===== src/rtl/alu_seq_pkg.sv =====
// alu_seq_pkg: state codes, ALU op codes and default width shared by alu_seq.
// Optional divide-by-zero trap selected in alu_seq by ALU_SEQ_DIV0_TRAP_EN.
package alu_seq_pkg;

   localparam int DW_DEFAULT = 18;

   typedef logic [1:0] state_t;

   localparam state_t ST_IDLE = 2'd0;
   localparam state_t ST_WAIT = 2'd1;
   localparam state_t ST_CAPT = 2'd2;
   localparam state_t ST_RESP = 2'd3;

   localparam logic [3:0] OP_ADD = 4'd0;
   localparam logic [3:0] OP_SUB = 4'd1;
   localparam logic [3:0] OP_MUL = 4'd2;
   localparam logic [3:0] OP_DIV = 4'd3;
   localparam logic [3:0] OP_MOD = 4'd4;
   localparam logic [3:0] OP_OR  = 4'd5;
   localparam logic [3:0] OP_AND = 4'd6;

   function automatic logic is_div_op(input logic [3:0] op);
      return (op == OP_DIV) || (op == OP_MOD);
   endfunction

endpackage


===== src/rtl/alu_seq.sv =====
// alu_seq: request/response sequencer around an external registered ALU.
// Define ALU_SEQ_DIV0_TRAP_EN to trap div/mod by zero without using the ALU.
module alu_seq
   import alu_seq_pkg::*;
#(
   parameter int DW = DW_DEFAULT
) (
   input  logic          clk,
   input  logic          rst,
   input  logic          req_valid,
   output logic          req_ready,
   input  logic [3:0]    req_op,
   input  logic [DW-1:0] req_a,
   input  logic [DW-1:0] req_b,
   output logic [DW-1:0] alu_datA,
   output logic [DW-1:0] alu_datB,
   output logic [3:0]    alu_ctrl,
   input  logic [DW-1:0] alu_result,
   input  logic          alu_n,
   input  logic          alu_z,
   input  logic          alu_agtb,
   output logic          rsp_valid,
   input  logic          rsp_ready,
   output logic [DW-1:0] rsp_data,
   output logic          rsp_n,
   output logic          rsp_z,
   output logic          rsp_agtb,
   output logic          rsp_err
);

   state_t state;
   state_t state_nx;
   logic   accept;
   logic   trap;

   assign accept    = req_valid & req_ready;
   assign rsp_valid = (state == ST_RESP);

`ifdef ALU_SEQ_DIV0_TRAP_EN
   assign trap = is_div_op(req_op) && (req_b == '0);
`else
   assign trap = 1'b0;
`endif

   // Next-state: IDLE -> WAIT -> CAPT -> RESP, or IDLE -> RESP on a trap
   always_comb begin
      state_nx = state;
      case (state)
         ST_IDLE: begin
            if (accept) begin
               state_nx = trap ? ST_RESP : ST_WAIT;
            end
         end
         ST_WAIT: state_nx = ST_CAPT;
         ST_CAPT: state_nx = ST_RESP;
         ST_RESP: begin
            if (rsp_ready) begin
               state_nx = ST_IDLE;
            end
         end
         default: state_nx = ST_IDLE;
      endcase
   end

   // State register; ready is registered so it stays low through reset
   always_ff @(posedge clk or posedge rst) begin
      if (rst) begin
         state     <= ST_IDLE;
         req_ready <= 1'b0;
      end else begin
         state     <= state_nx;
         req_ready <= (state_nx == ST_IDLE);
      end
   end

   // ALU operand/control registers, held until the next non-trap accept
   always_ff @(posedge clk or posedge rst) begin
      if (rst) begin
         alu_ctrl <= 4'd0;
         alu_datA <= '0;
         alu_datB <= '0;
      end else if (accept && !trap) begin
         alu_ctrl <= req_op;
         alu_datA <= req_a;
         alu_datB <= req_b;
      end
   end

   // Response capture: ALU result in CAPT, zeros when a trap is taken
   always_ff @(posedge clk or posedge rst) begin
      if (rst) begin
         rsp_data <= '0;
         rsp_n    <= 1'b0;
         rsp_z    <= 1'b0;
         rsp_agtb <= 1'b0;
      end else if (state == ST_CAPT) begin
         rsp_data <= alu_result;
         rsp_n    <= alu_n;
         rsp_z    <= alu_z;
         rsp_agtb <= alu_agtb;
      end else if (accept && trap) begin
         rsp_data <= '0;
         rsp_n    <= 1'b0;
         rsp_z    <= 1'b0;
         rsp_agtb <= 1'b0;
      end
   end

`ifdef ALU_SEQ_DIV0_TRAP_EN
   // Error flag decided at accept time, held through the response
   always_ff @(posedge clk or posedge rst) begin
      if (rst) begin
         rsp_err <= 1'b0;
      end else if (accept) begin
         rsp_err <= trap;
      end
   end
`else
   assign rsp_err = 1'b0;
`endif

endmodule


===== config.mk =====
export PLATFORM = ihp-sg13g2
export DESIGN_NAME = alu_seq
export DESIGN_NICKNAME = d
export VERILOG_FILES = /design/src/rtl/alu_seq_pkg.sv /design/src/rtl/alu_seq.sv
export SDC_FILE = /design/constraint.sdc
export NUM_CORES = 1
export LEC_CHECK = 0
export CAP_MARGIN = 15
export CELL_PAD_IN_SITES_DETAIL_PLACEMENT = 1
export CELL_PAD_IN_SITES_GLOBAL_PLACEMENT = 2
export CORE_UTILIZATION = 42
export DETAILED_ROUTE_END_ITERATION = 8
export DONT_BUFFER_PORTS = 1
export PLACE_DENSITY_LB_ADDON = 0.1
export SYNTH_ARGS = -nofsm -noshare
export SYNTH_HDL_FRONTEND = slang
export SYNTH_SLANG_ARGS = --single-unit
export TNS_END_PERCENT = 5

===== constraint.sdc =====
create_clock -name clk -period 2.1 [get_ports clk]
set_clock_uncertainty 0.05 [all_clocks]
set_input_delay 0.315 -clock clk [delete_from_list [all_inputs] [get_ports clk]]
set_output_delay 0.315 -clock clk [all_outputs]
set_load 0.01 [all_outputs]

==> impl_metrics.ini, run 1 <==
[detailed_routing]
drc = 0
vias = 1204
ant_nets = 0
routedWlPerCell_um = 49.2
drtIter0Drc = 44
routed_wl_mm = 8.56
drt-pass1-iter-count = 4
metal4_length_um = 0
vias_per_cell = 6.92
metal3_length_mm = 4.10
wl_metal2_mm = 4.46

[grt]
grt_overflow = 0
grt_pass1_vias = 1405
track_usage = 0.0608
grt_pass1_wl_mm = 11.9
antenna_found_initial = 0
grt_max_degree = 17

[synth]
ys_seq_area_frac = 0.678
ys_ff_latch = 64
synth.most_common_cell = dfrbpq_1
postSynthAreaPerCell_um2 = 31.7
netlist_area_um2 = 4620
ys_types = 16
syn_inst = 146
synthDominantCellAreaShare = 0.678
synth_commonest_cells = 64 x dfrbpq_1, 60 x mux2_1, 4 x buf_16
synthFlopType = dfrbpq_1
yosys.area.top_type = dfrbpq_1
synth_area_leaders = dfrbpq_1 68%, mux2_1 24%, buf_16 3.9%
syn_nets = 211
ys.warnings.count = 1

[cts]
cts_tree = done
cts_resized = 0
numCtsBuffers = 17
post-cts-setup-buffers = 0
clk_path_buf_depth = 2
clkTransAtPathRegs_ns = 0.03
htreeDepth = 4
root_buffer = buf_4
cts.sinks = 64
clk_latency_ns = 0.33
cts_hold_buf = 0

[hold_path]
min_from = rsp_ready
hold_path_depth = 1
worstHoldPathType = input port to register
hold_end = state[0]

[critical_path]
critical_path_class = register to register
crit_fanout = 8
reg2reg_from = req_ready
worst_setup_path_end_kind = register
cp_slowest_cell = dfrbpq_1
path_cells = and2_1 > buf_4 > buf_1 > mux2_1
crit-reg2reg-capture = alu_datB[3]
r2r_slack_ns = 0.90
crit_arrival_ns = 1.36
reg2reg_depth = 4
critPathRequiredTime_ns = 2.26
start_kind = register
slowest_delay_ns = 0.23

[timing]
period_needed_ns = 1.20
fin_tns_setup_ns = 0
hold_viol = 0
rsz0062_at_grt = no
finalCritPeriodShare = 0.569
relSlewSlack = 0.907
finalSetupViolCount = 0
fanout_violations = 1
fmax_mhz = 836
drv_slew = 0
worst_slew_pin_slew_ns = 0.232

[layout]
antenna_cells = 0
drive_above_1_share = 0.126
syn2layout_area_growth_pct = 6.08
nets = 241
final_area_um2 = 4900

[floorplanning]
ios = 129
start_util = 0.433
core-area_um2 = 10700
rows = 27
fp.dieW_um = 140
chipHeight_um = 140
die-area_um2 = 19600
tapCellCount = 0

[status]
status = finished, violations left
violations = max-fanout violations

[pwr]
p_leak_nw = 386
power_frac_clock = 0.200
powerDensity_nw_per_um2 = 912
p_sw_frac = 0.213
p_seq_frac = 0.653
p_sw_mw = 0.952
p_int_mw = 3.52
irDropWorstVdd_mv = 4.31
power_frac_comb = 0.147

[place]
dp_hpwl_mm = 7.00
place.port_buffers = 0
globalplace.congestion = 0.578
placed_area_um2 = 4510

[run]
maxCapViolCount = 0
==> worst max-delay path by stage <==
stage	start	slack [ns]	endpoint	cells past startpoint
after floorplan	rst	0.41	alu_ctrl[0]	1
after global routing	req_ready	0.83	alu_datB[3]	4
after CTS	req_ready	0.88	alu_datA[13]	4
after global placement	req_valid	0.90	alu_datA[11]	4
after detailed placement	req_valid	0.84	alu_datB[3]	4
final	req_ready	0.90	alu_datB[3]	4
==> power groups by stage <==
stage	sequential (mW)	combinational, mW	clock (mW)
global route	2.99	0.721	0.964
global placement	2.96	0.636	0
CTS	2.95	0.670	0.912
finish	2.92	0.659	0.893
detailed placement	2.95	0.675	0
floorplan	2.79	0.688	0
==> routing by layer <==
metal   GRT usage  share of wire
Metal5          0              0
Metal4          0              0
Metal3      0.102           0.48
Metal2      0.146           0.52
==> final cells by class <==
| cell class | count | area (um2) |
|---|---|---|
| inverter | 2 | 10.9 |
| timing repair buffer | 19 | 149 |
| multi-input combinational | 71 | 1210 |
| sequential | 64 | 3140 |
| fill | 618 | 5780 |
| clock buffer | 17 | 392 |
| tie | 1 | 7.26 |
==> worst max-delay path, delay by kind of cell (launching register included) <==
kind                   cells  cell delay (ns)
DFF                        1             0.23
muxes                      1             0.22
buffers and inverters      2             0.38
and+or+nand+nor            1             0.20
==> per-stage QoR <==
stage / total power [mW] / std cells / util / setup slack [ns] / hold slack (ns)
after CTS: 4.53 / 174 / 0.459 / 0.878 / 0.0251
after floorplan: 3.48 / 146 / - / 0.406 / 0.241
after detailed placement: 3.63 / 157 / 0.423 / 0.839 / 0.290
after global placement: 3.59 / 157 / 0.423 / 0.904 / 0.258
after global routing: 4.67 / 174 / 0.459 / 0.829 / 0.00851
final: 4.47 / 174 / 0.459 / 0.904 / 0.0383
==> cells in the final DEF (no fill, tap or decap), drive strengths merged <==
master,n
a21o,1
a22oi,1
and2,2
and3,1
buf,36
dfrbpq,64
inv,2
mux2,61
nand2,1
nand3b,1
nor2,2
nor2b,1
tielo,1
==> kinds of logic after synthesis <==
family,count (synthesis),synth area share
compound gates,2,0.00509
buf+inv,10,0.0585
flops,64,0.678
mux,61,0.240
other cells,1,0.00157
simple gates,8,0.0169
==> registers in the layout, summed over array words and instances (netlist names) <==
| name | cells |
|---|---|
| req_ready | 1 |
| rsp_agtb | 1 |
| rsp_z | 1 |
| rsp_n | 1 |
| rsp_data | 18 |
| alu_datB | 18 |
| state | 2 |
| alu_datA | 18 |
| alu_ctrl | 4 |
Note: power is estimated with default switching activity, not from simulation.
==> run 2: changes to the inputs <==
Settings changed: ABC_AREA set to 1, CORE_UTILIZATION 42 to 37.
Clock period 2.1 ns to 1.2 ns, I/O delays scaled along.
==> run 2 against run 1 <==
Compared with the run above:
- the run still ends with max-fanout violations unresolved
- register-to-register slack lost 0.74 ns
- sequential cell count is the same
- utilization is 5.1 points higher
- clock-buffer cell count is the same
- combinational power grew 78%
- critical path depth unchanged
- largest cell class unchanged
==> impl_metrics.ini, run 2 <==
[detailed_routing]
vias = 2025
routedWlPerCell_um = 27.5
routed_wl_mm = 10.4
vias_per_cell = 5.37
drc = 0
ant_nets = 0
drt-pass1-iter-count = 3
drtIter0Drc = 61

[place]
place.port_buffers = 0
placed_area_um2 = 4840
post-place-ws_ns = 0.146
numPlacedInstances = 294
globalplace.congestion = 0.541
dp_hpwl_mm = 7.78

[floorplanning]
core-area_um2 = 12400
rows = 29
die-area_um2 = 22000
start_util = 0.385
ios = 129
fp.dieW_um = 148
tapCellCount = 0
chipHeight_um = 148

[cts]
clk_latency_ns = 0.32
cts_hold_buf = 65
htreeDepth = 4
post-cts-setup-buffers = 0
cts_resized = 0
clkTransAtPathRegs_ns = 0.03
cts.sinks = 64
clk_path_buf_depth = 2
numCtsBuffers = 17
root_buffer = buf_4
cts_tree = done

[grt]
grt_pass1_vias = 2242
grt_pass1_wl_mm = 15.8
antenna_found_initial = 0
track_usage = 0.0666
grt_overflow = 0
grt_max_degree = 17

[status]
violations = max-fanout violations
status = finished, violations left

[synth]
ys_ff_latch = 64
synthDominantCellAreaShare = 0.659
syn_inst = 275
syn_nets = 340
synth.most_common_cell = nand2_1
synth_commonest_cells = 67 x nand2_1, 64 x dfrbpq_1, 63 x inv_1
netlist_area_um2 = 4760
postSynthAreaPerCell_um2 = 17.3
ys_seq_area_frac = 0.659
ys.warnings.count = 1
synthFlopType = dfrbpq_1
ys_types = 13
yosys.area.top_type = dfrbpq_1
synth_area_leaders = dfrbpq_1 66%, o21ai_1 12%, nand2_1 10%

[timing]
finalSetupViolCount = 0
fin_tns_setup_ns = 0
drv_slew = 0
fin_hold_ws_ns = 0.272
hold_viol = 0
worst_slew_pin_slew_ns = 0.203
relSlewSlack = 0.919
finalCritPeriodShare = 0.863
period_needed_ns = 1.04
rsz0062_at_grt = no
fin_ws_ns = 0.164
fmax_mhz = 965
fanout_violations = 1

[critical_path]
crit_fanout = 8
critical_path_class = register to register
start_kind = register
critPathRequiredTime_ns = 1.34
worst_setup_path_end_kind = register
crit_arrival_ns = 1.18

[pwr]
p_total_mw = 7.70
irDropWorstVdd_mv = 9.75
p_leak_nw = 399
powerDensity_nw_per_um2 = 1220

[run]
maxCapViolCount = 0

[hold_path]
worstHoldPathType = register to register

[layout]
syn2layout_area_growth_pct = 32.5
antenna_cells = 0
utilization = 0.510
final_cell_mix = 67 x nand2_1, 66 x dlygate4sd3_1, 64 x dfrbpq_1, 62 x inv_1, 61 x o21ai_1
fin_cells = 377
drive_above_1_share = 0.0822
layout_commonest_cell = nand2_1
reg_top3 = alu_datA: 18 flops, alu_datB: 18 flops, rsp_data: 18 flops
final_area_um2 = 6310
nets = 444
-- run 2: power breakdown --
part           switching [mW]  internal [mW]
registers               0.674           4.29
clock network           0.560           1.00
logic                   0.642          0.526
-- run 2: logic make-up after synthesis --
kind of cell | count (synthesis) | synth area share
simple gates | 71 | 0.110
buf+inv | 78 | 0.114
other cells | 1 | 0.00152
compound gates | 61 | 0.116
flops | 64 | 0.659
-- run 2: layout make-up --
| class | instances | area (um2) |
|---|---|---|
| fill | 795 | 6060 |
| sequential | 64 | 3140 |
| timing repair buffer | 99 | 1340 |
| multi-input combinational | 132 | 1080 |
| clock buffer | 17 | 392 |
| inverter | 64 | 352 |
| tie | 1 | 7.26 |
-- run 2: final timing paths --
path | startpoint | end | slack (ns) | cells after the start
worst min-delay path | alu_datB[6] | alu_datB[6] | 0.27 | 2
worst max-delay path | req_ready | alu_datA[0] | 0.16 | 4
max in group asynchronous | rst | alu_datB[14] | 0.35 | 4
worst max register to register | req_ready | alu_datA[0] | 0.16 | 4
min in group asynchronous | rst | alu_datB[0] | 0.40 | 2
worst min register to register | alu_datB[6] | alu_datB[6] | 0.27 | 2
-- run 2: critical path, cell delays in order, from the launching register on --
cell      delay [ns]
dfrbpq_1        0.23
nand2_1         0.19
buf_2           0.16
buf_1           0.15
o21ai_1         0.11
-- run 2: routing by layer --
layer	up-vias	routed length, um	global-route usage
Metal1	1087	-	-
Metal2	934	5660	0.164
Metal3	4	4710	0.109
Metal4	0	10	0
Metal5	-	0	0
==> run 3: changes to the inputs <==
Settings changed: SKIP_CTS_REPAIR_TIMING set to 1, SKIP_LAST_GASP set to 1.
Clock period 1.2 ns to 1.16 ns, I/O delays scaled along.
==> run 3 against run 2 <==
Compared with the run above:
- the flow still finishes with violations (max-fanout violations)
- clock-buffer cell count unchanged
- sequential cell count stayed put
- first-iteration DRC count up 54%
- sequential power up 4%
- worst setup slack worse by 0.10 ns
- largest cell class unchanged
- largest power group unchanged
==> impl_metrics.ini, run 3 (same netlist as run 2, synthesis figures left out) <==
[timing]
fin_hold_ws_ns = 0.0449
hold_viol = 0
drv_slew = 0
fin_ws_ns = 0.0637
fmax_mhz = 912
finalCritPeriodShare = 0.945
fanout_violations = 1
rsz0062_at_grt = yes
relSlewSlack = 0.902
worst_slew_pin_slew_ns = 0.247
finalSetupViolCount = 0
period_needed_ns = 1.10

[critical_path]
start_kind = register
crit-reg2reg-capture = alu_datB[3]
reg2reg_depth = 5
cpMostUsedCell = buf_1
slowest_delay_ns = 0.24
crit_fanout = 8
crit_arrival_ns = 1.24
critPathRequiredTime_ns = 1.31
crit_start = req_ready
critical_path_class = register to register
r2r_slack_ns = 0.06
reg2reg_from = req_ready
worst_setup_path_end_kind = register
critical_path_buf_inv_count = 3
cp_slowest_cell = dfrbpq_1
path_cells = nand2_1 > buf_8 > buf_1 > buf_1 > o21ai_1
worstSetupEndpoint = alu_datB[3]
crit_family = buffers and inverters
crit_cells = 5

[floorplanning]
tapCellCount = 0
ios = 129
core-area_um2 = 12400
start_util = 0.385
fp.dieW_um = 148
chipHeight_um = 148
rows = 29
die-area_um2 = 22000

[detailed_routing]
drc = 0
ant_nets = 0
vias = 2035
vias_per_cell = 5.36
drtIter0Drc = 94
routed_wl_mm = 10.6
drt-pass1-iter-count = 4
routedWlPerCell_um = 27.8

[pwr]
p_leak_nw = 397
irDropWorstVdd_mv = 13.5
powerDensity_nw_per_um2 = 1270
p_total_mw = 8.04

[grt]
track_usage = 0.0614
grt_pass1_wl_mm = 14.2
grt_max_degree = 17
grt_overflow = 0
antenna_found_initial = 0
grt_pass1_vias = 1992

[place]
place.port_buffers = 0
post-place-ws_ns = 0.0447
dp_hpwl_mm = 8.04
globalplace.congestion = 0.521
placed_area_um2 = 4900

[layout]
final_area_um2 = 6340
fill_cells = 788
drive_above_1_share = 0.0711
regArea_um2 = 3140
layout_commonest_cell = nand2_1
antenna_cells = 0
multi_input_area_um2 = 1080
reg_top3 = alu_datA: 18 flops, alu_datB: 18 flops, rsp_data: 18 flops
syn2layout_area_growth_pct = 33.1
final_cell_mix = 67 x nand2_1, 64 x dfrbpq_1, 64 x dlygate4sd3_1, 62 x inv_1, 61 x o21ai_1
nets = 447

[run]
maxCapViolCount = 0

[cts]
clk_path_buf_depth = 2
numCtsBuffers = 17
cts_tree = done
root_buffer = buf_4
clkTransAtPathRegs_ns = 0.03
htreeDepth = 4
cts.sinks = 64
clk_latency_ns = 0.33

[hold_path]
worstHoldPathType = input port to async pin

[status]
status = finished, violations left
violations = max-fanout violations
## run 3: final cells by class
| type | instances | share of cell area |
|---|---|---|
| repair buffers | 102 | 0.217 |
| flip-flops and latches | 64 | 0.495 |
| inverters | 64 | 0.0555 |
| clock buffers | 17 | 0.0618 |
| multi-input cells | 132 | 0.170 |
| tie cells | 1 | 0.00115 |
## run 3: worst min-delay path by stage
stage	to	slack, ns
floorplan	state[0]	0.23
global placement	alu_datB[17]	0.24
detailed placement	rsp_data[3]	0.24
CTS	alu_datB[14]	-0.11
global route	alu_ctrl[3]	0.03
finish	alu_ctrl[3]	0.04
## run 3: metrics by stage
step                cells  setup TNS (ns)  utilization
floorplan             275               0            -
global placement      297               0        0.395
detailed placement    299               0        0.396
CTS                   316               0        0.428
global route          380          -0.174        0.513
finish                380               0        0.513
## run 3: metal layers
layer   up-vias  global-route usage  routed length, um
Metal5        -                   0                  0
Metal4        0                   0                  2
Metal3        2               0.105               4800
Metal2      937               0.145               5780
Metal1     1096                   -                  -
## run 3: where the power goes
part           internal, mW  total, mW  switching, mW
sequential             4.44       5.15          0.706
combinational         0.585       1.27          0.688
clock                  1.04       1.62          0.583
